This design was run with a modified .lib file in place of the original IHP SG13G2 PDK's. Gate delays, capacitances and power were changed (see the excerpt below), so these are not the results of the original IHP SG13G2. The PDK's .lef, .gds and wire RC files are unchanged.

<file path="config.mk">
export PLATFORM = ihp-sg13g2
export DESIGN_NAME = ecg_scheduler_flat
export DESIGN_NICKNAME = d
export VERILOG_FILES = /design/src/rtl/ecg_pkg.sv /design/src/rtl/ecg_scheduler_if.sv /design/src/rtl/ecg_DataActive.sv /design/src/rtl/ecg_slot_counter.sv /design/src/rtl/ecg_scheduler.sv /design/src/flat_wrapper.sv
export SDC_FILE = /design/constraint.sdc
export NUM_CORES = 1
export LEC_CHECK = 0
export ABC_CLOCK_PERIOD_IN_PS = 1500
export BUFFER_PORTS_ARGS = -buffer_cell sg13g2_buf_2
export CAP_MARGIN = 20
export CORE_AREA = 18 18 81 84
export DETAILED_ROUTE_END_ITERATION = 7
export DIE_AREA = 0 0 99 102
export LIB_FILES = /design/modified/sg13g2_stdcell_typ_1p20V_25C.lib
export PLACE_DENSITY = 0.69
export SLEW_MARGIN = 30
export SYNTH_ARGS = -nofsm -noshare
export SYNTH_HDL_FRONTEND = slang
export SYNTH_HIERARCHICAL = 1
export SYNTH_SLANG_ARGS = --single-unit
</file>
<file path="constraint.sdc">
create_clock -name clk -period 1.5 [get_ports clk]
set_input_delay 0.075 -clock clk [delete_from_list [all_inputs] [get_ports clk]]
set_output_delay 0.075 -clock clk [all_outputs]
set_load 0.005 [all_outputs]
</file>
<file path="src/rtl/ecg_pkg.sv">
// ecg_pkg: shared constants and state encoding for the ECG slot scheduler.
package ecg_pkg;
    localparam int NUM_ECG = 4;
    localparam logic [1:0] SSI_444  = 2'd0;
    localparam logic [1:0] SSI_422  = 2'd1;
    localparam logic [1:0] SSI_420  = 2'd2;
    localparam logic [1:0] SSI_RSVD = 2'd3;
    typedef enum logic [1:0] {IDLE, ISSUE, DONE} state_t;
endpackage

</file>
<file path="src/rtl/ecg_scheduler_if.sv">
// ecg_scheduler_if: block control, config and downstream slot handshake of the ECG scheduler.
interface ecg_scheduler_if;
    logic       start;
    logic [1:0] sub_sample_info;
    logic [3:0] component_skip;
    logic       ecg_ready;
    logic       ecg_valid;
    logic [1:0] ecgidx;
    logic [1:0] component_idx;
    logic       data_active;
    logic       busy;
    logic       block_done;
    logic [3:0] active_cnt;
    logic       cfg_err;
    modport master (
        input  start, sub_sample_info, component_skip, ecg_ready,
        output ecg_valid, ecgidx, component_idx, data_active, busy, block_done, active_cnt, cfg_err
    );
    modport slave (
        output start, sub_sample_info, component_skip, ecg_ready,
        input  ecg_valid, ecgidx, component_idx, data_active, busy, block_done, active_cnt, cfg_err
    );
endinterface

</file>
<file path="src/rtl/ecg_DataActive.sv">
// ecg_DataActive: decides whether an ECG slot carries coded data for the given subsampling mode.
module ecg_DataActive
    import ecg_pkg::*;
(
    input  logic [1:0] ssi,
    input  logic [1:0] comp,
    input  logic [1:0] ecg,
    input  logic [3:0] skip,
    output logic       active
);
    logic chroma;
    always_comb begin
        chroma = comp == 2'd1 || comp == 2'd2;
        active = !skip[comp] && (!chroma || ssi == SSI_444 ||
                 (ssi == SSI_422 && ecg < 2'd2) || (ssi == SSI_420 && ecg == 2'd0));
    end
endmodule

</file>
<file path="src/rtl/ecg_slot_counter.sv">
// ecg_slot_counter: nested component/ECG slot counter, exposing both current and next slot.
module ecg_slot_counter
    import ecg_pkg::*;
#(
    parameter int NUM_COMP = 3
) (
    input  logic       clk,
    input  logic       rst,
    input  logic       clear,
    input  logic       advance,
    output logic [1:0] comp,
    output logic [1:0] ecg,
    output logic [1:0] comp_n,
    output logic [1:0] ecg_n,
    output logic       last
);
    logic wrap;
    always_comb begin
        wrap   = ecg == 2'(NUM_ECG - 1);
        last   = wrap && comp == 2'(NUM_COMP - 1);
        ecg_n  = clear ? 2'd0 : advance ? (wrap ? 2'd0 : ecg + 2'd1) : ecg;
        comp_n = clear ? 2'd0 : (advance && wrap) ? comp + 2'd1 : comp;
    end
    always_ff @(posedge clk or posedge rst)
        if (rst) {comp, ecg} <= '0;
        else     {comp, ecg} <= {comp_n, ecg_n};
endmodule

</file>
<file path="src/rtl/ecg_scheduler.sv">
// ecg_scheduler: walks the ECG slots of one block and presents them downstream over valid/ready.
module ecg_scheduler
    import ecg_pkg::*;
#(
    parameter int NUM_COMP      = 3,
    parameter bit SKIP_INACTIVE = 1'b1
) (
    input logic             clk,
    input logic             rst,
    ecg_scheduler_if.master bus
);
    state_t     state, state_n;
    logic [1:0] ssi, ssi_n, comp_n, ecg_n;
    logic [3:0] skip, skip_n;
    logic       accept, fire, step, advance, last, act_n;
    ecg_slot_counter #(.NUM_COMP(NUM_COMP)) u_cnt (
        .clk(clk), .rst(rst), .clear(accept), .advance(advance),
        .comp(bus.component_idx), .ecg(bus.ecgidx),
        .comp_n(comp_n), .ecg_n(ecg_n), .last(last)
    );
    // Decode on next-cycle slot and config so valid/data_active can be registered.
    ecg_DataActive u_act (.ssi(ssi_n), .comp(comp_n), .ecg(ecg_n), .skip(skip_n), .active(act_n));
    always_comb begin
        accept  = state == IDLE && bus.start;
        fire    = bus.ecg_valid && bus.ecg_ready;
        step    = state == ISSUE && (fire || !bus.ecg_valid);
        advance = step && !last;
        ssi_n   = accept ? (bus.sub_sample_info == SSI_RSVD ? SSI_444 : bus.sub_sample_info) : ssi;
        skip_n  = accept ? bus.component_skip : skip;
        state_n = state;
        if (accept)                state_n = ISSUE;
        else if (step && last)     state_n = DONE;
        else if (state == DONE)    state_n = IDLE;
    end
    always_ff @(posedge clk or posedge rst)
        if (rst) begin
            state           <= IDLE;
            ssi             <= SSI_444;
            skip            <= '0;
            bus.ecg_valid   <= 1'b0;
            bus.data_active <= 1'b0;
            bus.busy        <= 1'b0;
            bus.block_done  <= 1'b0;
            bus.active_cnt  <= '0;
            bus.cfg_err     <= 1'b0;
        end else begin
            state           <= state_n;
            ssi             <= ssi_n;
            skip            <= skip_n;
            bus.ecg_valid   <= state_n == ISSUE && (act_n || !SKIP_INACTIVE);
            bus.data_active <= state_n == ISSUE && act_n;
            bus.busy        <= state_n != IDLE;
            bus.block_done  <= state_n == DONE;
            bus.active_cnt  <= accept ? 4'd0 : bus.active_cnt + 4'(fire && bus.data_active);
            bus.cfg_err     <= accept ? bus.sub_sample_info == SSI_RSVD : bus.cfg_err;
        end
endmodule

</file>
<file path="src/flat_wrapper.sv">
// flat-port wrapper written by rule: the top's interface ports become plain ports
module ecg_scheduler_flat import ecg_pkg::*;
#(
    parameter int NUM_COMP      = 3,
    parameter bit SKIP_INACTIVE = 1'b1
)
  (clk, rst, bus_start, bus_sub_sample_info, bus_component_skip, bus_ecg_ready, bus_ecg_valid, bus_ecgidx, bus_component_idx, bus_data_active, bus_busy, bus_block_done, bus_active_cnt, bus_cfg_err);
  ecg_scheduler_if bus_i ();
  input logic clk;
  input logic rst;
  input wire logic [$bits(bus_i.start)-1:0] bus_start;
  input wire logic [$bits(bus_i.sub_sample_info)-1:0] bus_sub_sample_info;
  input wire logic [$bits(bus_i.component_skip)-1:0] bus_component_skip;
  input wire logic [$bits(bus_i.ecg_ready)-1:0] bus_ecg_ready;
  output wire logic [$bits(bus_i.ecg_valid)-1:0] bus_ecg_valid;
  output wire logic [$bits(bus_i.ecgidx)-1:0] bus_ecgidx;
  output wire logic [$bits(bus_i.component_idx)-1:0] bus_component_idx;
  output wire logic [$bits(bus_i.data_active)-1:0] bus_data_active;
  output wire logic [$bits(bus_i.busy)-1:0] bus_busy;
  output wire logic [$bits(bus_i.block_done)-1:0] bus_block_done;
  output wire logic [$bits(bus_i.active_cnt)-1:0] bus_active_cnt;
  output wire logic [$bits(bus_i.cfg_err)-1:0] bus_cfg_err;
  assign bus_i.start = bus_start;
  assign bus_i.sub_sample_info = bus_sub_sample_info;
  assign bus_i.component_skip = bus_component_skip;
  assign bus_i.ecg_ready = bus_ecg_ready;
  assign bus_ecg_valid = bus_i.ecg_valid;
  assign bus_ecgidx = bus_i.ecgidx;
  assign bus_component_idx = bus_i.component_idx;
  assign bus_data_active = bus_i.data_active;
  assign bus_busy = bus_i.busy;
  assign bus_block_done = bus_i.block_done;
  assign bus_active_cnt = bus_i.active_cnt;
  assign bus_cfg_err = bus_i.cfg_err;
  ecg_scheduler #(.NUM_COMP(NUM_COMP), .SKIP_INACTIVE(SKIP_INACTIVE)) u_core (.clk(clk), .rst(rst), .bus(bus_i));
endmodule
</file>
<file path="ihp-sg13g2_excerpts/config.mk">
# Some lines of ihp-sg13g2/config.mk
# A value set with ?= is a default, which the design's own settings replace.
export DONT_USE_CELLS += \
sg13g2_lgcp_1 \
sg13g2_sighold \
sg13g2_slgcp_1 \
sg13g2_dfrbp_2
export IO_PLACER_V ?= Metal2
export IO_PLACER_H ?= Metal3
export CORE_MARGIN ?= 17.5
export PLACE_DENSITY ?= 0.65
export MIN_ROUTING_LAYER    ?= Metal2
export MAX_ROUTING_LAYER    ?= Metal5
</file>
<file path="ihp-sg13g2_excerpts/tech.lef">
# Some lines of ihp-sg13g2/lef/sg13g2_tech.lef
LAYER Metal1
  TYPE ROUTING ;
  DIRECTION HORIZONTAL ;
  PITCH 0.42 ;
  WIDTH 0.16 ;
END Metal1
LAYER Metal2
  TYPE ROUTING ;
  DIRECTION VERTICAL ;
  PITCH 0.48 ;
  WIDTH 0.20 ;
END Metal2
LAYER Metal3
  TYPE ROUTING ;
  DIRECTION HORIZONTAL ;
  PITCH 0.42 ;
  WIDTH 0.20 ;
END Metal3
LAYER Metal4
  TYPE ROUTING ;
  DIRECTION VERTICAL ;
  PITCH 0.48 ;
  WIDTH 0.20 ;
END Metal4
LAYER Metal5
  TYPE ROUTING ;
  DIRECTION HORIZONTAL ;
  PITCH 0.42 ;
  WIDTH 0.20 ;
END Metal5
# Some lines of ihp-sg13g2/lef/sg13g2_stdcell.lef
SITE CoreSite
  CLASS CORE ;
  SIZE 0.48 BY 3.78 ;
END CoreSite
</file>
<file path="ihp-sg13g2_excerpts/setRC.tcl">
# Some lines of ihp-sg13g2/setRC.tcl
# kohm/um and pF/um, for estimates until the routed wires are extracted.
set_layer_rc -layer Metal2 -resistance 2.53519E-03 -capacitance 1.69121E-04
set_layer_rc -layer Metal3 -resistance 1.54329E-03 -capacitance 1.82832E-04
set_layer_rc -layer Metal4 -resistance 6.31424E-04 -capacitance 1.66454E-04
set_layer_rc -layer Metal5 -resistance 6.84051E-04 -capacitance 8.57431E-05
set_wire_rc -signal -resistance 2.07259E-03 -capacitance 1.73072E-04
set_wire_rc -clock -resistance 2.48603E-03 -capacitance 1.44812E-04
</file>
<file path="ihp-sg13g2_excerpts/modified/cells.lib">
/* modified .lib (not the original values) */
/* An excerpt, not the whole library; the values are the modified ones that the flow read. Cells:
   for some kinds of gate, the type with the most total area after synthesis of run 1. It also
   covers part of the worst setup path after layout of run 1. Delay tables are given for some arcs
   of that path, cut to the rows and columns near its slews and loads. Where several tables fit an
   arc's edges, the slowest sets its delay; tables that set no delay on this path are left out. The
   other tables are samples, cut to their first index points. Everything else is left out. */
/* /design/modified/sg13g2_stdcell_typ_1p20V_25C.lib (modified) */
library (sg13g2_stdcell_typ_1p20V_25C) {
  delay_model : table_lookup;
  capacitive_load_unit (1,pf);
  leakage_power_unit : "1pW";
  time_unit : "1ns";
  voltage_unit : "1V";
  nom_voltage : 1.2;
  power_lut_template (POWER_7x7ds1) {
    variable_1 : input_transition_time;
    variable_2 : total_output_net_capacitance;
  }
  lu_table_template (TIMING_DELAY_7x7ds1) {
    variable_1 : input_net_transition;
    variable_2 : total_output_net_capacitance;
  }
  power_lut_template (passive_POWER_7x1ds1) {
    variable_1 : input_transition_time;
  }
  cell (sg13g2_a21oi_1) {
    area : 9.072;
    cell_leakage_power : 67.5414;
    pin (Y) {
      direction : "output";
      function : "!((A1*A2)+B1)";
      max_capacitance : 0.3;
      timing () {
        related_pin : "A2";
        timing_sense : negative_unate;
        timing_type : combinational;
        cell_fall (TIMING_DELAY_7x7ds1) {
          index_1 ("0.0186, 0.0966");
          index_2 ("0.001, 0.0234");
          values ( \
            "0.0279849, 0.0884755", \
            "0.0464161, 0.112373" \
          );
        }
      }
    }
    pin (A1) {
      direction : "input";
      capacitance : 0.0039181;
    }
    pin (A2) {
      direction : "input";
      capacitance : 0.00396434;
    }
    pin (B1) {
      direction : "input";
      capacitance : 0.00374178;
    }
  }
  cell (sg13g2_and4_1) {
    area : 14.5152;
    cell_leakage_power : 60.7636;
    pin (X) {
      direction : "output";
      function : "(A*B*C*D)";
      max_capacitance : 0.3;
      timing () {
        related_pin : "D";
        timing_sense : positive_unate;
        timing_type : combinational;
        cell_fall (TIMING_DELAY_7x7ds1) {
          index_1 ("0.0186, 0.0966");
          index_2 ("0.001, 0.0234");
          values ( \
            "0.0437975, 0.0784566", \
            "0.0669482, 0.101893" \
          );
        }
      }
    }
    pin (A) {
      direction : "input";
      capacitance : 0.00291482;
    }
    pin (B) {
      direction : "input";
      capacitance : 0.00306982;
    }
    pin (C) {
      direction : "input";
      capacitance : 0.00306416;
    }
    pin (D) {
      direction : "input";
      capacitance : 0.00307395;
    }
  }
  cell (sg13g2_buf_8) {
    area : 23.5872;
    cell_leakage_power : 415.614;
    pin (X) {
      direction : "output";
      function : "A";
      max_capacitance : 2.4;
      timing () {
        related_pin : "A";
        timing_sense : positive_unate;
        timing_type : combinational;
        cell_rise (TIMING_DELAY_7x7ds1) {
          index_1 ("0.0186, 0.0966, 0.174");
          index_2 ("0.001, 0.1872, 0.312");
          values ( \
            "0.0363158, 0.0836622, 0.112176", \
            "0.060891, 0.109002, 0.137418", \
            "0.0768794, 0.126266, 0.154622" \
          );
        }
      }
    }
    pin (A) {
      direction : "input";
      capacitance : 0.00779486;
    }
  }
  cell (sg13g2_dfrbpq_1) {
    area : 48.9888;
    cell_leakage_power : 265.468;
    pin (Q) {
      direction : "output";
      function : "IQ";
      max_capacitance : 0.3;
      timing () {
        related_pin : "CLK";
        timing_sense : non_unate;
        timing_type : rising_edge;
        cell_fall (TIMING_DELAY_7x7ds1) {
          index_1 ("0.0186, 0.0966");
          index_2 ("0.0234, 0.039");
          values ( \
            "0.184024, 0.214483", \
            "0.217231, 0.247811" \
          );
        }
      }
    }
    pin (CLK) {
      direction : "input";
      capacitance : 0.00371137;
      internal_power () {
        rise_power (passive_POWER_7x1ds1) {
          index_1 ("0.0186, 0.0966");
          values ( \
            "0.00850604, 0.00820859" \
          );
        }
      }
    }
    pin (D) {
      direction : "input";
      capacitance : 0.00190229;
    }
    pin (RESET_B) {
      direction : "input";
      capacitance : 0.00681612;
    }
    ff (IQ,IQN) {
      clear : "RESET_B'";
      clocked_on : "CLK";
      next_state : "D";
    }
  }
  cell (sg13g2_inv_1) {
    area : 5.4432;
    cell_leakage_power : 40.9521;
    pin (Y) {
      direction : "output";
      function : "!(A)";
      max_capacitance : 0.3;
      timing () {
        related_pin : "A";
        timing_sense : negative_unate;
        timing_type : combinational;
        cell_fall (TIMING_DELAY_7x7ds1) {
          index_1 ("0.0186, 0.0966, 0.174");
          index_2 ("0.001, 0.0234");
          values ( \
            "0.0107373, 0.03896", \
            "0.0214295, 0.063639", \
            "0.0272197, 0.0820233" \
          );
        }
      }
    }
    pin (A) {
      direction : "input";
      capacitance : 0.00295347;
    }
  }
  cell (sg13g2_mux2_1) {
    area : 18.144;
    cell_leakage_power : 105.926;
    pin (X) {
      direction : "output";
      function : "(!S*A0)+(S*A1)";
      max_capacitance : 0.3;
      timing () {
        related_pin : "A0";
        timing_sense : positive_unate;
        timing_type : combinational;
        cell_rise (TIMING_DELAY_7x7ds1) {
          index_1 ("0.0186, 0.0966, 0.174");
          index_2 ("0.001, 0.0234, 0.039");
          values ( \
            "0.0738744, 0.139909, 0.181417", \
            "0.107082, 0.173428, 0.215026", \
            "0.12968, 0.196861, 0.238592" \
          );
        }
      }
      internal_power () {
        related_pin : "S";
        rise_power (POWER_7x7ds1) {
          index_1 ("0.0186, 0.0966, 0.174");
          index_2 ("0.001, 0.0234, 0.039");
          values ( \
            "0.0105291, 0.0109705, 0.0110024", \
            "0.0104231, 0.0108422, 0.01091", \
            "0.0103869, 0.0107239, 0.0107953" \
          );
        }
      }
    }
    pin (A0) {
      direction : "input";
      capacitance : 0.0025303;
    }
    pin (A1) {
      direction : "input";
      capacitance : 0.002625;
    }
    pin (S) {
      direction : "input";
      capacitance : 0.00459578;
    }
  }
  cell (sg13g2_nand4_1) {
    area : 10.8864;
    cell_leakage_power : 36.6287;
    pin (Y) {
      direction : "output";
      function : "!(A*B*C*D)";
      max_capacitance : 0.3;
      timing () {
        related_pin : "B";
        timing_sense : negative_unate;
        timing_type : combinational;
        cell_fall (TIMING_DELAY_7x7ds1) {
          index_1 ("0.0966, 0.174, 0.3294");
          index_2 ("0.001, 0.0234, 0.039");
          values ( \
            "0.0543785, 0.157486, 0.226329", \
            "0.0647002, 0.174493, 0.243842", \
            "0.0796141, 0.205424, 0.277668" \
          );
        }
      }
    }
    pin (A) {
      direction : "input";
      capacitance : 0.00333039;
    }
    pin (B) {
      direction : "input";
      capacitance : 0.00349199;
    }
    pin (C) {
      direction : "input";
      capacitance : 0.00351372;
    }
    pin (D) {
      direction : "input";
      capacitance : 0.00347923;
    }
  }
  cell (sg13g2_nor2_1) {
    area : 7.2576;
    cell_leakage_power : 43.1202;
    pin (Y) {
      direction : "output";
      function : "!(A+B)";
      max_capacitance : 0.3;
      internal_power () {
        related_pin : "B";
        rise_power (POWER_7x7ds1) {
          index_1 ("0.0186, 0.0966, 0.174");
          index_2 ("0.001, 0.0234, 0.039");
          values ( \
            "0.00197527, 0.00234472, 0.00234694", \
            "0.0019015, 0.00212074, 0.00215215", \
            "0.00203776, 0.00210118, 0.00211801" \
          );
        }
      }
    }
    pin (A) {
      direction : "input";
      capacitance : 0.00352719;
    }
    pin (B) {
      direction : "input";
      capacitance : 0.00338611;
    }
  }
  cell (sg13g2_nor4_1) {
    area : 10.8864;
    pin (Y) {
      direction : "output";
      function : "!(A+B+C+D)";
      max_capacitance : 0.3;
      timing () {
        related_pin : "B";
        timing_sense : negative_unate;
        timing_type : combinational;
        cell_rise (TIMING_DELAY_7x7ds1) {
          index_1 ("0.0186, 0.0966, 0.174");
          index_2 ("0.001, 0.0234, 0.039");
          values ( \
            "0.0810103, 0.275806, 0.409572", \
            "0.0993055, 0.294998, 0.429202", \
            "0.11154, 0.310331, 0.444816" \
          );
        }
      }
    }
    pin (A) {
      direction : "input";
      capacitance : 0.00346463;
    }
    pin (B) {
      direction : "input";
      capacitance : 0.00348348;
    }
    pin (C) {
      direction : "input";
      capacitance : 0.0034479;
    }
    pin (D) {
      direction : "input";
      capacitance : 0.0032858;
    }
  }
  cell (sg13g2_o21ai_1) {
    area : 9.072;
    cell_leakage_power : 62.0536;
    pin (Y) {
      direction : "output";
      function : "!((A1+A2)*B1)";
      max_capacitance : 0.3;
      timing () {
        related_pin : "B1";
        timing_sense : negative_unate;
        timing_type : combinational;
        when : "(!A1 * A2)";
        cell_rise (TIMING_DELAY_7x7ds1) {
          index_1 ("0.0186, 0.0966, 0.174");
          index_2 ("0.001, 0.0234");
          values ( \
            "0.0141541, 0.056086", \
            "0.0269957, 0.0795182", \
            "0.0337566, 0.099063" \
          );
        }
      }
    }
    pin (A1) {
      direction : "input";
      capacitance : 0.00354013;
    }
    pin (A2) {
      direction : "input";
      capacitance : 0.00350763;
    }
    pin (B1) {
      direction : "input";
      capacitance : 0.00337011;
    }
  }
  cell (sg13g2_or3_1) {
    area : 12.7008;
    cell_leakage_power : 82.9076;
    pin (X) {
      direction : "output";
      function : "(A+B+C)";
      max_capacitance : 0.3;
      timing () {
        related_pin : "A";
        timing_sense : positive_unate;
        timing_type : combinational;
        cell_rise (TIMING_DELAY_7x7ds1) {
          index_1 ("0.0186, 0.0966");
          index_2 ("0.001, 0.0234");
          values ( \
            "0.0393794, 0.0806402", \
            "0.0643196, 0.105821" \
          );
        }
      }
    }
    pin (A) {
      direction : "input";
      capacitance : 0.00264611;
    }
    pin (B) {
      direction : "input";
      capacitance : 0.00257818;
    }
    pin (C) {
      direction : "input";
      capacitance : 0.00245114;
    }
  }
  cell (sg13g2_xor2_1) {
    area : 14.5152;
    cell_leakage_power : 123.827;
    pin (X) {
      direction : "output";
      function : "(A^B)";
      max_capacitance : 0.3;
      timing () {
        related_pin : "B";
        timing_sense : positive_unate;
        timing_type : combinational;
        when : "!A";
        cell_fall (TIMING_DELAY_7x7ds1) {
          index_1 ("0.0186, 0.0966");
          index_2 ("0.001, 0.0234");
          values ( \
            "0.0534366, 0.0936382", \
            "0.0740375, 0.115192" \
          );
        }
      }
    }
    pin (A) {
      direction : "input";
      capacitance : 0.00626234;
    }
    pin (B) {
      direction : "input";
      capacitance : 0.00559781;
    }
  }
}
</file>
(results with the modified .lib)
Word level (Yosys, flattened, before mapping)
Cells that the tools add are included.
{"block": "totals", "wordCells": 65, "in_bits": 10, "reg_bits": 20}
{"block": "classes", "n_reduce_logical": 25, "add_sub_neg": 3, "eq_ne": 11, "order_cmp": 2, "n_mux": 14}
{"operator": "$mux 2", "count": 10}
{"operator": "$eq 2x2->1 const B", "count": 7}
{"operator": "$logic_and 1x1->1", "count": 12}
{"operator": "$eq 2x1->1 const B", "count": 4}
{"operator": "$mux 4", "count": 2}
{"operator": "$logic_not 2->1", "count": 3}
{"operator": "$logic_or 1x1->1", "count": 5}
{"operator": "$add 2x1->2 const B", "count": 2}
{"operator": "$add 4x1->4", "count": 1}
{"operator": "$logic_not 1->1", "count": 4}
{"operator": "$lt 2x3->1 const B", "count": 1}
{"operator": "$bmux 1 s2", "count": 1}
{"operator": "$lt 2x2->1 const B", "count": 1}
{"operator": "$reduce_bool 2->1", "count": 1}
{"operator": "$mux 1", "count": 1}

Depth between registers and ports, before layout
Gate-level depths: netlist of run 1.
{"block": "logic_depth", "word_depth": 15, "mapped_depth": 11, "ltp_nobuf": 11}

By module
The synthesis of run 1 kept the hierarchy.
{"module": "ecg_scheduler", "cells_each": 55, "n_inst": 1, "seq_area_each_um2": 783.8, "area_per_inst_um2": 1239.2}
{"module": "ecg_slot_counter", "cells_each": 18, "n_inst": 1, "seq_area_each_um2": 196.0, "area_per_inst_um2": 335.7}
{"module": "ecg_DataActive", "cells_each": 10, "n_inst": 1, "seq_area_each_um2": 0.0, "area_per_inst_um2": 94.3}

Worst setup path before layout of run 1
Ideal clock, no wire load.
{"block": "synth_timing", "kind": "register -> register", "from": "register u_core.u_cnt.ecg[1]", "to": "register, netlist name u_core/bus.data_active", "path_slack_ns": 0.428, "arrival_time_ns": 0.956, "path_stages_with_launch": 11, "setup_time_ns": 0.116, "required_time_ns": 1.384, "path_buffers": 0, "cell_sequence": "dfrbpq_1 and4_1 nor4_1 nand4_1 xor2_1 nor2_1 nor2b_1 a21oi_1 o21ai_1 inv_1 nor4_1"}
{"block": "synth_via", "elab_chain_len": 15, "elab_cells_between_ends": 31, "cone_classes": "add/sub: 1; order compare: 1; eq/ne: 4; mux: 9; reduce/logical: 16"}
{"item": "start: declaration", "line": "ecg_slot_counter.sv:12", "text": "output logic [1:0] ecg,"}
{"item": "start signal: assignment", "line": "ecg_slot_counter.sv:26", "text": "else {comp, ecg} <= {comp_n, ecg_n};"}
{"item": "$eq 2x2->1 *", "line": "ecg_slot_counter.sv:19", "text": "wrap = ecg == 2'(NUM_ECG - 1);"}
{"item": "$logic_and 1x1->1 *", "line": "ecg_slot_counter.sv:20", "text": "last = wrap && comp == 2'(NUM_COMP - 1);"}
{"item": "net u_core.last", "line": "ecg_scheduler.sv:15", "text": "logic accept, fire, step, advance, last, act_n;"}
{"item": "$logic_not 1->1 *", "line": "ecg_scheduler.sv:27", "text": "advance = step && !last;"}
{"item": "$logic_and 1x1->1 *", "line": "ecg_scheduler.sv:27"}
{"item": "net u_core.advance", "line": "ecg_scheduler.sv:15"}
{"item": "$logic_and 1x1->1 *", "line": "ecg_slot_counter.sv:22", "text": "comp_n = clear ? 2'd0 : (advance && wrap) ? comp + 2'd1 : comp;"}
{"item": "$mux 2 * (2 in series)", "line": "ecg_slot_counter.sv:22"}
{"item": "net u_core.comp_n[1]", "line": "ecg_scheduler.sv:13", "text": "logic [1:0] ssi, ssi_n, comp_n, ecg_n;"}
{"item": "$eq 2x1->1 / $eq 2x2->1 (equally long branches)", "line": "ecg_DataActive.sv:13", "text": "chroma = comp == 2'd1 || comp == 2'd2;"}
{"item": "$logic_or 1x1->1", "line": "ecg_DataActive.sv:13"}
{"item": "$logic_not 1->1", "line": "ecg_DataActive.sv:14", "text": "active = !skip[comp] && (!chroma || ssi == SSI_444 ||"}
{"item": "$logic_or 1x1->1 (2 in series)", "line": "ecg_DataActive.sv:14"}
{"item": "$logic_or 1x1->1", "line": "ecg_DataActive.sv:15", "text": "(ssi == SSI_422 && ecg < 2'd2) || (ssi == SSI_420 && ecg == 2'd0));"}
{"item": "$logic_and 1x1->1 *", "line": "ecg_DataActive.sv:14"}
{"item": "net u_core.act_n", "line": "ecg_scheduler.sv:15"}
{"item": "$logic_and 1x1->1 *", "line": "ecg_scheduler.sv:51", "text": "bus.data_active <= state_n == ISSUE && act_n;"}
Mark *: on every way through the listed nets, which the timed path passes. The rest lies on a longest branch. The select of a mux whose other input is x is not followed.
A chain may end at the register's enable or synchronous reset.

Worst setup path after layout of run 1
{"block": "layout_timing", "from": "register u_core.u_cnt.ecg[1]", "to": "register, netlist name u_core/bus.data_active"}
{"block": "layout_via", "elab_chain_len": 15, "elab_cells_between_ends": 31, "cone_classes": "add/sub: 1; order compare: 1; eq/ne: 4; mux: 9; reduce/logical: 16"}
{"item": "$eq 2x2->1 *", "line": "ecg_slot_counter.sv:19"}
{"item": "$logic_and 1x1->1 *", "line": "ecg_slot_counter.sv:20"}
{"item": "net u_core.last", "line": "ecg_scheduler.sv:15"}
{"item": "$logic_not 1->1 *", "line": "ecg_scheduler.sv:27"}
{"item": "$logic_and 1x1->1 *", "line": "ecg_scheduler.sv:27"}
{"item": "net u_core.advance", "line": "ecg_scheduler.sv:15"}
{"item": "$logic_and 1x1->1 *", "line": "ecg_slot_counter.sv:22"}
{"item": "$mux 2 * (2 in series)", "line": "ecg_slot_counter.sv:22"}
{"item": "net u_core.comp_n[1]", "line": "ecg_scheduler.sv:13"}
{"item": "$eq 2x1->1 / $eq 2x2->1 (equally long branches)", "line": "ecg_DataActive.sv:13"}
{"item": "$logic_or 1x1->1", "line": "ecg_DataActive.sv:13"}
{"item": "$logic_not 1->1", "line": "ecg_DataActive.sv:14"}
{"item": "$logic_or 1x1->1 (2 in series)", "line": "ecg_DataActive.sv:14"}
{"item": "$logic_or 1x1->1", "line": "ecg_DataActive.sv:15"}
{"item": "$logic_and 1x1->1 *", "line": "ecg_DataActive.sv:14"}
{"item": "net u_core.act_n", "line": "ecg_scheduler.sv:15"}
{"item": "$logic_and 1x1->1 *", "line": "ecg_scheduler.sv:51"}
Marks and branches as above.

Use of the excerpt's cells after synthesis of run 1
{"cell_type": "dfrbpq_1", "count": 20, "area_um2": 979.8}
{"cell_type": "mux2_1", "count": 5, "area_um2": 90.7}
{"cell_type": "nor2_1", "count": 11, "area_um2": 79.8}
{"cell_type": "xor2_1", "count": 4, "area_um2": 58.1}
{"cell_type": "inv_1", "count": 7, "area_um2": 38.1}
{"cell_type": "a21oi_1", "count": 3, "area_um2": 27.2}
{"cell_type": "buf_8", "count": 1, "area_um2": 23.6}
{"cell_type": "nand4_1", "count": 2, "area_um2": 21.8}
{"cell_type": "nor4_1", "count": 2, "area_um2": 21.8}
{"cell_type": "o21ai_1", "count": 2, "area_um2": 18.1}
{"cell_type": "and4_1", "count": 1, "area_um2": 14.5}
{"cell_type": "or3_1", "count": 1, "area_um2": 12.7}
{"cell_type": "types not in the excerpt (15)", "count": 24, "area_um2": 283.0}
{"cell_type": "total", "count": 83, "area_um2": 1669.2}

Worst setup path after layout of run 1, arc by arc
With extracted wires. A load is pins plus wire; the timer also models wire resistance, so a delay can differ from the table's value at that load.
{"block": "layout_launch", "kind": "register -> register", "launch_clk_at_ns": 0.1192}
{"cell_type": "dfrbpq_1", "arc": "CLK -> Q", "edge_in_out": "rise -> fall", "input_wire_delay_ns": 0.0000, "input_slew_ns": 0.0423, "load_pF": 0.0254, "arc_delay_ns": 0.1978}
{"cell_type": "and4_1", "arc": "D -> X", "edge_in_out": "fall -> fall", "input_wire_delay_ns": 0.0002, "input_slew_ns": 0.0735, "load_pF": 0.0081, "arc_delay_ns": 0.0712}
{"cell_type": "nor4_1", "arc": "C -> Y", "edge_in_out": "fall -> rise", "input_wire_delay_ns": 0.0000, "input_slew_ns": 0.0223, "load_pF": 0.0212, "arc_delay_ns": 0.2477}
{"cell_type": "nand4_1", "arc": "B -> Y", "edge_in_out": "rise -> fall", "input_wire_delay_ns": 0.0003, "input_slew_ns": 0.2903, "load_pF": 0.0076, "arc_delay_ns": 0.1115}
{"cell_type": "xor2_1", "arc": "B -> X", "edge_in_out": "fall -> fall", "input_wire_delay_ns": 0.0001, "input_slew_ns": 0.0814, "load_pF": 0.0045, "arc_delay_ns": 0.0764}
{"cell_type": "nor2_1", "arc": "B -> Y", "edge_in_out": "fall -> rise", "input_wire_delay_ns": 0.0000, "input_slew_ns": 0.0372, "load_pF": 0.0187, "arc_delay_ns": 0.1079}
{"cell_type": "nor2b_1", "arc": "B_N -> Y", "edge_in_out": "rise -> rise", "input_wire_delay_ns": 0.0000, "input_slew_ns": 0.1248, "load_pF": 0.0048, "arc_delay_ns": 0.0988}
{"cell_type": "a21oi_1", "arc": "A2 -> Y", "edge_in_out": "rise -> fall", "input_wire_delay_ns": 0.0000, "input_slew_ns": 0.0439, "load_pF": 0.0051, "arc_delay_ns": 0.0452}
{"cell_type": "o21ai_1", "arc": "B1 -> Y", "edge_in_out": "fall -> rise", "input_wire_delay_ns": 0.0000, "input_slew_ns": 0.0441, "load_pF": 0.0033, "arc_delay_ns": 0.0229}
{"cell_type": "inv_1", "arc": "A -> Y", "edge_in_out": "rise -> fall", "input_wire_delay_ns": 0.0000, "input_slew_ns": 0.0390, "load_pF": 0.0039, "arc_delay_ns": 0.0177}
{"cell_type": "nor4_1", "arc": "B -> Y", "edge_in_out": "fall -> rise", "input_wire_delay_ns": 0.0000, "input_slew_ns": 0.0118, "load_pF": 0.0022, "arc_delay_ns": 0.0895}
{"block": "layout_path_end", "arrival_time_ns": 1.2066, "required_time_ns": 1.5074, "path_slack_ns": 0.3008}

(results with the modified .lib)
==> results of run 1 <==
[worst register-to-register path, delay by kind of cell (launching register included)]
kind | cells | stage delay (ns)
buffers and inverters | 1 | 0.02
flip-flops | 1 | 0.20
XOR/XNOR | 1 | 0.08
AO/OA/AOI/OAI | 2 | 0.07
AND/OR/NAND/NOR | 6 | 0.73
[power breakdown]
part	total (mW)	switching, mW	internal [mW]
sequential	0.930	0.111	0.820
combinational	0.668	0.338	0.330
clock	0.195	0.125	0.0700
total	1.79	0.574	1.22
[kinds of logic (layout without fill, tap and decap cells)]
| kind of cell | count (synthesis) | after routing | share of synthesized area [%] |
|---|---|---|---|
| AND/OR/NAND/NOR | 33 | 33 | 19.1 |
| flip-flops | 20 | 20 | 58.7 |
| buffers and inverters | 9 | 37 | 4.13 |
| AO/OA/AOI/OAI | 7 | 7 | 4.13 |
| XOR/XNOR | 7 | 7 | 6.09 |
| multiplexers | 7 | 7 | 7.83 |
[synth_stat cells, types with 2 or more instances]
master and count:
sg13g2_xor2_1 4, sg13g2_nor2b_1 5, sg13g2_nand3_1 2, sg13g2_mux2_1 5, sg13g2_a21oi_1 3, sg13g2_inv_1 7
sg13g2_o21ai_1 2, sg13g2_mux2_2 2, sg13g2_nand4_1 2, sg13g2_nand2_1 2, sg13g2_nor4_1 2, sg13g2_dfrbpq_1 20
sg13g2_xnor2_1 3, sg13g2_nor2_1 11
[state kept, by name (all words and copies together), names as in the netlist]
register and cells:
u_core/bus.active_cnt 4, u_core/bus.block_done 1, u_core/bus.busy 1, u_core/bus.cfg_err 1, u_core/bus.data_active 1, u_core/skip 4
u_core/ssi 2, u_core/state 2, u_core/u_cnt/comp 2, u_core/u_cnt/ecg 2
[through the flow]
step                      std cells  worst slack [ns]  utilization (%)
after floorplan                  83             0.428                -
after global placement          106             0.386             46.4
after detailed placement        106             0.325             46.4
after CTS                       111             0.307             47.5
after global routing            111             0.187             47.5
final                           111             0.301             47.5
[layer usage]
metal / GRT usage (%) / vias to the layer above
Metal3: 6.80 / 14
Metal1: - / 351
Metal4: 0 / 0
Metal2: 9.50 / 287
Metal5: 0 / -
[worst paths after layout]
check / endpoint / slack [ns] / cells past startpoint
hold reg to reg: u_core/bus.active_cnt[3]$_DFF_PP0_ / 0.25 / 2
setup reg to reg: u_core/bus.data_active$_DFF_PP0_ / 0.30 / 10
hold / removal: u_core/bus.data_active$_DFF_PP0_ / 0.09 / 3
min in group asynchronous: u_core/u_cnt/ecg[1]$_DFF_PP0_ / 0.16 / 2
max in group asynchronous: u_core/bus.active_cnt[3]$_DFF_PP0_ / 1.00 / 4
setup / recovery: u_core/bus.data_active$_DFF_PP0_ / 0.30 / 10
[area by class of cell]
type	count	area, um2
Fill cell	243	2100
Clock buffer	5	45.4
Timing Repair Buffer	25	221
Sequential cell	20	980
Inverter	7	38.1
Multi-Input combinational cell	54	621
==> metrics.md, run 1 <==
| Metric | Value |
|---|---|
| Core area | `4010 um2` |
| Detailed-placement wirelength estimate | `2.13 mm` |
| Count of antenna diodes in the layout | `0` |
| Clock H-tree levels | `2` |
| Top-area cell type share of the netlist area | `58.7%` |
| Most Frequent Cell on Critical Path | `sg13g2_nor4_1` |
| Top layer reached by signal wires | `Metal4` |
| Metal3 wirelength from detailed routing | `1.24 mm` |
| Critical path startpoint | `u_core/u_cnt/ecg[1]$_DFF_PP0_` |
| Launch instance of the worst min-delay path | `bus_start` |
| # nets final | `123` |
| Worst Hold Margin | `0.0897 ns` |
| Final setup violation count | `0` |
| Post-layout instance area | `1910 um2` |
| Post-CTS Setup Inserts | `0` |
| Overall via count from detail_route | `652` |
| Final WL | `2.67 mm` |
| Clock tree from TritonCTS | `built` |
| Wire length of the first global-routing pass | `4.27 mm` |
| Post-synth cell types | `27` |
| Pins over their fanout limit | `0` |
| Total power of the final layout | `1.79 mW` |
| Fmax | `834 MHz` |
| Post-route clock period utilization | `79.9%` |
| Via count of the first global-routing pass | `678` |
| Most common cell after layout, fill and taps aside | `sg13g2_buf_2` |
| Average wire length per cell after detail routing | `24.1 um` |
| Number of register bits inferred by synthesis | `20` |
| Final worst path period need | `1.20 ns` |
| Cell with the largest stage delay on the worst path | `sg13g2_nor4_1` |
| Setup repair after global routing missed its margin | `false` |
| I/O pin count | `23` |
| Remaining routing DRC violations | `0` |
| Ratio of cells with drive above 1 in the final layout | `30.6%` |
| Largest net degree at the start of global routing | `9` |
| Total power density per cell area | `941 nW/um2` |
| CTS buffer count | `5` |
| GP Congestion | `0.489` |
| Number of resized instances in the post-cts repair step | `0` |
| Delay of the slowest cell on the worst path | `0.25 ns` |
| Buffers & Inverters on Critical Path | `1` |
| Die extent in x | `99 um` |
| Global-route total usage across every layer | `4.02%` |
| Detailed-routing iteration count for the pre-antenna-repair pass | `4` |
| Hold-fix buffer count after cts | `0` |
| Clock Tree Buf Depth | `2` |
| Leak | `80.4 nW` |
| Max-Slew Margin vs Limit | `88.4%` |
| DRT Metal2 WL | `1.40 mm` |
| Top post-synthesis cells by area | `sg13g2_dfrbpq_1, sg13g2_mux2_1, sg13g2_nor2_1, sg13g2_xor2_1, sg13g2_nor2b_1` |
| CP arrival | `1.21 ns` |
| Ordered list of cells on the worst path | `and4_1 > nor4_1 > nand4_1 > xor2_1 > nor2_1 > nor2b_1 > a21oi_1 > o21ai_1 > inv_1 > nor4_1` |
| Mean number of vias per cell | `5.87` |
| Yosys Warn Count | `6` |
| Overall die area | `10100 um2` |
| Max-Cap Viols | `0` |
| Die height | `102 um` |
| Starting Density | `41.6%` |
| Number of clock sinks | `20` |
| WP data required | `1.51 ns` |
| Standard cell area after detailed placement | `1860 um2` |
| Startpoint class of the critical path | `register` |
| Tap Cells | `0` |
| Post-Synthesis Cells | `83` |
| Ys flop type | `sg13g2_dfrbpq_1` |
| Type of destination of the critical path | `register` |
| Setup TNS after final layout | `0 ns` |
| Maximum VDD drop | `3060 uV` |
| Top library cells by usage in the layout, fill and taps aside | `sg13g2_buf_2, sg13g2_dfrbpq_1, sg13g2_nor2_1` |
| Run status | `complete, no violations` |
| Buffers on Ports | `22` |
| Aggregate global routing overflow | `0` |
| Clock slew seen by the registers of the worst setup and hold paths | `0.04 ns` |
| Metal4 routed WL | `34 um` |
| Final clock skew | `0.000365 ns` |
| Beginning of the worst register-to-register path | `u_core/u_cnt/ecg[1]$_DFF_PP0_` |
| Startpoint-to-endpoint class of the critical path | `reg -> reg` |
| Synthesis-to-layout area growth | `14.1%` |
| Antenna Violating Nets Remaining | `0` |
| Top cell type by total area after synthesis | `sg13g2_dfrbpq_1` |
| Clock insertion delay at the later pin of the skew report | `0.12 ns` |
| Synthesized Nets | `93` |
| Number of hold violations in the final report | `0` |
| DRC marker count from the first detailed-route iteration | `38` |
| Largest delay contributor family on the critical path | `simple AND/OR/NAND/NOR gates` |
| Maximum fanout encountered on the critical timing path | `5` |
| Post-Synthesis Mean Instance Area | `20.1 um2` |
| Hold/Removal Path Class | `in -> reg` |
| Final Slew Violations | `0` |
| Antenna violations before repair | `0` |
| Cell Area, Synth | `1670 um2` |
| CTS Root Cell | `sg13g2_buf_2` |
| Total number of placement rows | `17` |
| Proportion of synthesized chip area in sequential cells | `58.7%` |
| Slew @ Worst Pin | `0.290 ns` |
No activity file was read; power rests on OpenSTA's default activity.
==> inputs of run 2 (changes only) <==
--- a/config.mk
+++ b/config.mk
@@ -5,7 +5,7 @@
 export SDC_FILE = /design/constraint.sdc
 export NUM_CORES = 1
 export LEC_CHECK = 0
-export ABC_CLOCK_PERIOD_IN_PS = 1500
+export ABC_CLOCK_PERIOD_IN_PS = 1200
 export BUFFER_PORTS_ARGS = -buffer_cell sg13g2_buf_2
 export CAP_MARGIN = 20
 export CORE_AREA = 18 18 81 84
==> constraint.sdc (replaced) <==
create_clock -name clk -period 1.2 [get_ports clk]
set_input_delay 0.06 -clock clk [delete_from_list [all_inputs] [get_ports clk]]
set_output_delay 0.06 -clock clk [all_outputs]
set_load 0.005 [all_outputs]
(results with the modified .lib)
==> run 2 against run 1 <==
Total power grew 26%. Utilization increased by 0.45 points. Register-to-register slack lost 0.15 ns. First-iteration DRC count shrank 29%. Fmax up 14%. Die area stayed put. Sequential share of layout area shrank 0.49 points. Sequential power grew 25%. Critical path type unchanged. Largest power group unchanged.
==> metrics.md, run 2 (synthesis gave the netlist of run 1 again) <==
| Metric | Value |
|---|---|
| Maximum fanout encountered on the critical timing path | `6 (+1)` |
| Clock Tree Buf Depth | `2 (unchanged)` |
| Average wire length per cell after detail routing | `24.5 um (+1.9%)` |
| Largest net degree at the start of global routing | `9 (unchanged)` |
| Final worst path period need | `1.05 ns (-0.151 ns)` |
| Startpoint-to-endpoint class of the critical path | `reg -> reg` |
| Synthesis-to-layout area growth | `15.2%` |
| Metal3 wirelength from detailed routing | `1.20 mm (-3.7%)` |
| Portion of total power attributed to the clock network | `10.5% (-0.4 points)` |
| Fill cell instance count of the final layout | `243 (unchanged)` |
| Net switching power | `0.730 mW (+27%)` |
| CTS buffer count | `5 (unchanged)` |
| Total number of placement rows | `17 (unchanged)` |
| Post-route clock period utilization | `87.4% (+7.4 points)` |
| Net Sw Frac | `32.2% (+0.17 points)` |
| Leak | `79.5 nW (-1.2%)` |
| Die extent in x | `99 um (unchanged)` |
| DRC marker count from the first detailed-route iteration | `27 (-29%)` |
| Ordered list of cells on the worst path | `and4_1 > nor4_1 > buf_1 > nand3_1 > xnor2_1 > nor2_1 > a22oi_1 > o21ai_1 > inv_1 > nor4_1` |
| Type of destination of the critical path | `register` |
| Clock H-tree levels | `2 (unchanged)` |
| Wire length of the first global-routing pass | `4.40 mm (+3.0%)` |
| Antenna violations before repair | `0 (unchanged)` |
| Max-Slew Margin vs Limit | `94.1% (+5.6 points)` |
| Via count of the first global-routing pass | `702 (+3.5%)` |
| Largest delay contributor family on the critical path | `simple AND/OR/NAND/NOR gates` |
| Comb power frac | `38.2% (+1.0 points)` |
| Pins over their fanout limit | `0 (unchanged)` |
| Post-layout instance area | `1920 um2 (+0.95%)` |
| Core area | `4010 um2 (unchanged)` |
| Hold/Removal Path Class | `in -> reg` |
| Number of hold violations in the final report | `0 (unchanged)` |
| Regs by FF count | `u_core/bus.active_cnt (4), u_core/skip (4)` |
| Fin cells | `113 (+1.8%)` |
| I/O pin count | `23 (unchanged)` |
| Metal4 routed WL | `68 um (+100%)` |
| Slew @ Worst Pin | `0.149 ns (-0.142 ns)` |
| Clock tree from TritonCTS | `built` |
| Overall die area | `10100 um2 (unchanged)` |
| Buffers on Ports | `22 (unchanged)` |
| Die height | `102 um (unchanged)` |
| Global-route total usage across every layer | `4.29% (+0.27 points)` |
| Setup repair after global routing missed its margin | `false` |
| Power Internal | `1.54 mW (+26%)` |
| Final setup violation count | `0 (unchanged)` |
| Delay of the slowest cell on the worst path | `0.21 ns (-0.04 ns)` |
| Most Frequent Cell on Critical Path | `sg13g2_nor4_1` |
| Total power density per cell area | `1180 nW/um2 (+25%)` |
| DRT Metal2 WL | `1.51 mm (+8.1%)` |
| Post-CTS Setup Inserts | `0 (unchanged)` |
| Hold-fix buffer count after cts | `0 (unchanged)` |
| Remaining routing DRC violations | `0 (unchanged)` |
| Run status | `complete, no violations` |
| CTS Root Cell | `sg13g2_buf_2` |
| Cell with the largest stage delay on the worst path | `sg13g2_dfrbpq_1` |
| Max-Cap Viols | `0 (unchanged)` |
| Detailed-placement wirelength estimate | `2.20 mm (+3.3%)` |
| # placed instances | `108 (+1.9%)` |
| Starting Density | `41.6% (unchanged)` |
| CP arrival | `1.06 ns (-0.15 ns)` |
| Fmax | `954 MHz (+14%)` |
| Overall via count from detail_route | `649 (-0.46%)` |
| WP data required | `1.21 ns (-0.30 ns)` |
| Final WL | `2.77 mm (+3.8%)` |
| GP Congestion | `0.494 (+0.98%)` |
| Antenna Violating Nets Remaining | `0 (unchanged)` |
| Count of antenna diodes in the layout | `0 (unchanged)` |
| Final clock skew | `0.000839 ns (+0.000474 ns)` |
| Number of clock sinks | `20 (unchanged)` |
| Buffers & Inverters on Critical Path | `2 (+1)` |
| Ratio of cells with drive above 1 in the final layout | `31.0% (+0.34 points)` |
| Top library cells by usage in the layout, fill and taps aside | `sg13g2_buf_2, sg13g2_dfrbpq_1, sg13g2_nor2_1` |
| # nets final | `125 (+1.6%)` |
| Reg power frac | `51.3% (-0.6 points)` |
| Standard cell area after detailed placement | `1870 um2 (+0.78%)` |
| Setup slack of the worst register-to-register path | `0.15 ns (-0.15 ns)` |
| Detailed-routing iteration count for the pre-antenna-repair pass | `4 (unchanged)` |
| Clock slew seen by the registers of the worst setup and hold paths | `0.04 ns (about the same)` |
| Startpoint class of the critical path | `register` |
| Aggregate global routing overflow | `0 (unchanged)` |
| Most common cell after layout, fill and taps aside | `sg13g2_buf_2` |
| Maximum VDD drop | `8100 uV (+160%)` |
| Setup TNS after final layout | `0 ns (unchanged)` |
| Tap Cells | `0 (unchanged)` |
| Final Slew Violations | `0 (unchanged)` |
| Mean number of vias per cell | `5.74 (-2.2%)` |
| Clock insertion delay at the later pin of the skew report | `0.12 ns (about the same)` |
## run 2: cell type report
| type | count | area [um2] | share of cell area (%) |
|---|---|---|---|
| inverters | 7 | 38.1 | 1.98 |
| repair buffers | 27 | 236 | 12.3 |
| multi-input cells | 54 | 624 | 32.5 |
| clock buffers | 5 | 45.4 | 2.36 |
| flip-flops and latches | 20 | 980 | 50.9 |
## run 2: path summary, 6_finish.rpt
check / end / startpoint / depth (start not counted)
max in group asynchronous: u_core/bus.active_cnt[1]$_DFF_PP0_ / rst / 3
min: u_core/bus.data_active$_DFF_PP0_ / bus_start / 3
min reg2reg: u_core/bus.active_cnt[3]$_DFF_PP0_ / u_core/bus.active_cnt[3]$_DFF_PP0_ / 2
max: u_core/bus.data_active$_DFF_PP0_ / u_core/u_cnt/ecg[0]$_DFF_PP0_ / 10
min in group asynchronous: u_core/u_cnt/ecg[0]$_DFF_PP0_ / rst / 2
max reg2reg: u_core/bus.data_active$_DFF_PP0_ / u_core/u_cnt/ecg[0]$_DFF_PP0_ / 10
## run 2: power groups by stage
stage | Clock [mW] | Combinational (mW) | Sequential (mW)
6_report | 0.238 | 0.866 | 1.16
5_1_grt | 0.271 | 0.976 | 1.19
4_1_cts | 0.248 | 0.866 | 1.17
3_5_place_dp | 0 | 0.863 | 1.17
3_3_place_gp | 0 | 0.842 | 1.16
2_1_floorplan | 0 | 0.598 | 1.15
## run 2: per-layer routing
metal	GRT usage, %	part of all wire, %	up-vias
Metal1	-	-	357
Metal2	11.1	54	276
Metal3	6.47	43	16
Metal4	0	2.5	0
Metal5	0	0	-
## run 2: metrics by stage
step / hold WS, ns / power (mW) / setup slack, ns / util [%]
final: 0.0802 / 2.27 / 0.151 / 48.0
after global routing: 0.0758 / 2.44 / 0.0165 / 48.0
after CTS: 0.0785 / 2.28 / 0.130 / 47.9
after detailed placement: 0.209 / 2.03 / 0.137 / 46.7
after global placement: 0.209 / 2.00 / 0.155 / 46.7
after floorplan: 0.153 / 1.75 / 0.128 / -
## run 2: repair_timing
action / 4_1_cts / 5_1_grt
endpoints found under the setup margin: 0 / 1
gates resized for setup: 0 / 1
endpoints found under the hold margin: 0 / 0
## run 2: tightest hold or removal path, cell delays in order
cell           delay, ns
sg13g2_buf_2        0.04
sg13g2_nor2_1       0.05
sg13g2_nor4_1       0.03
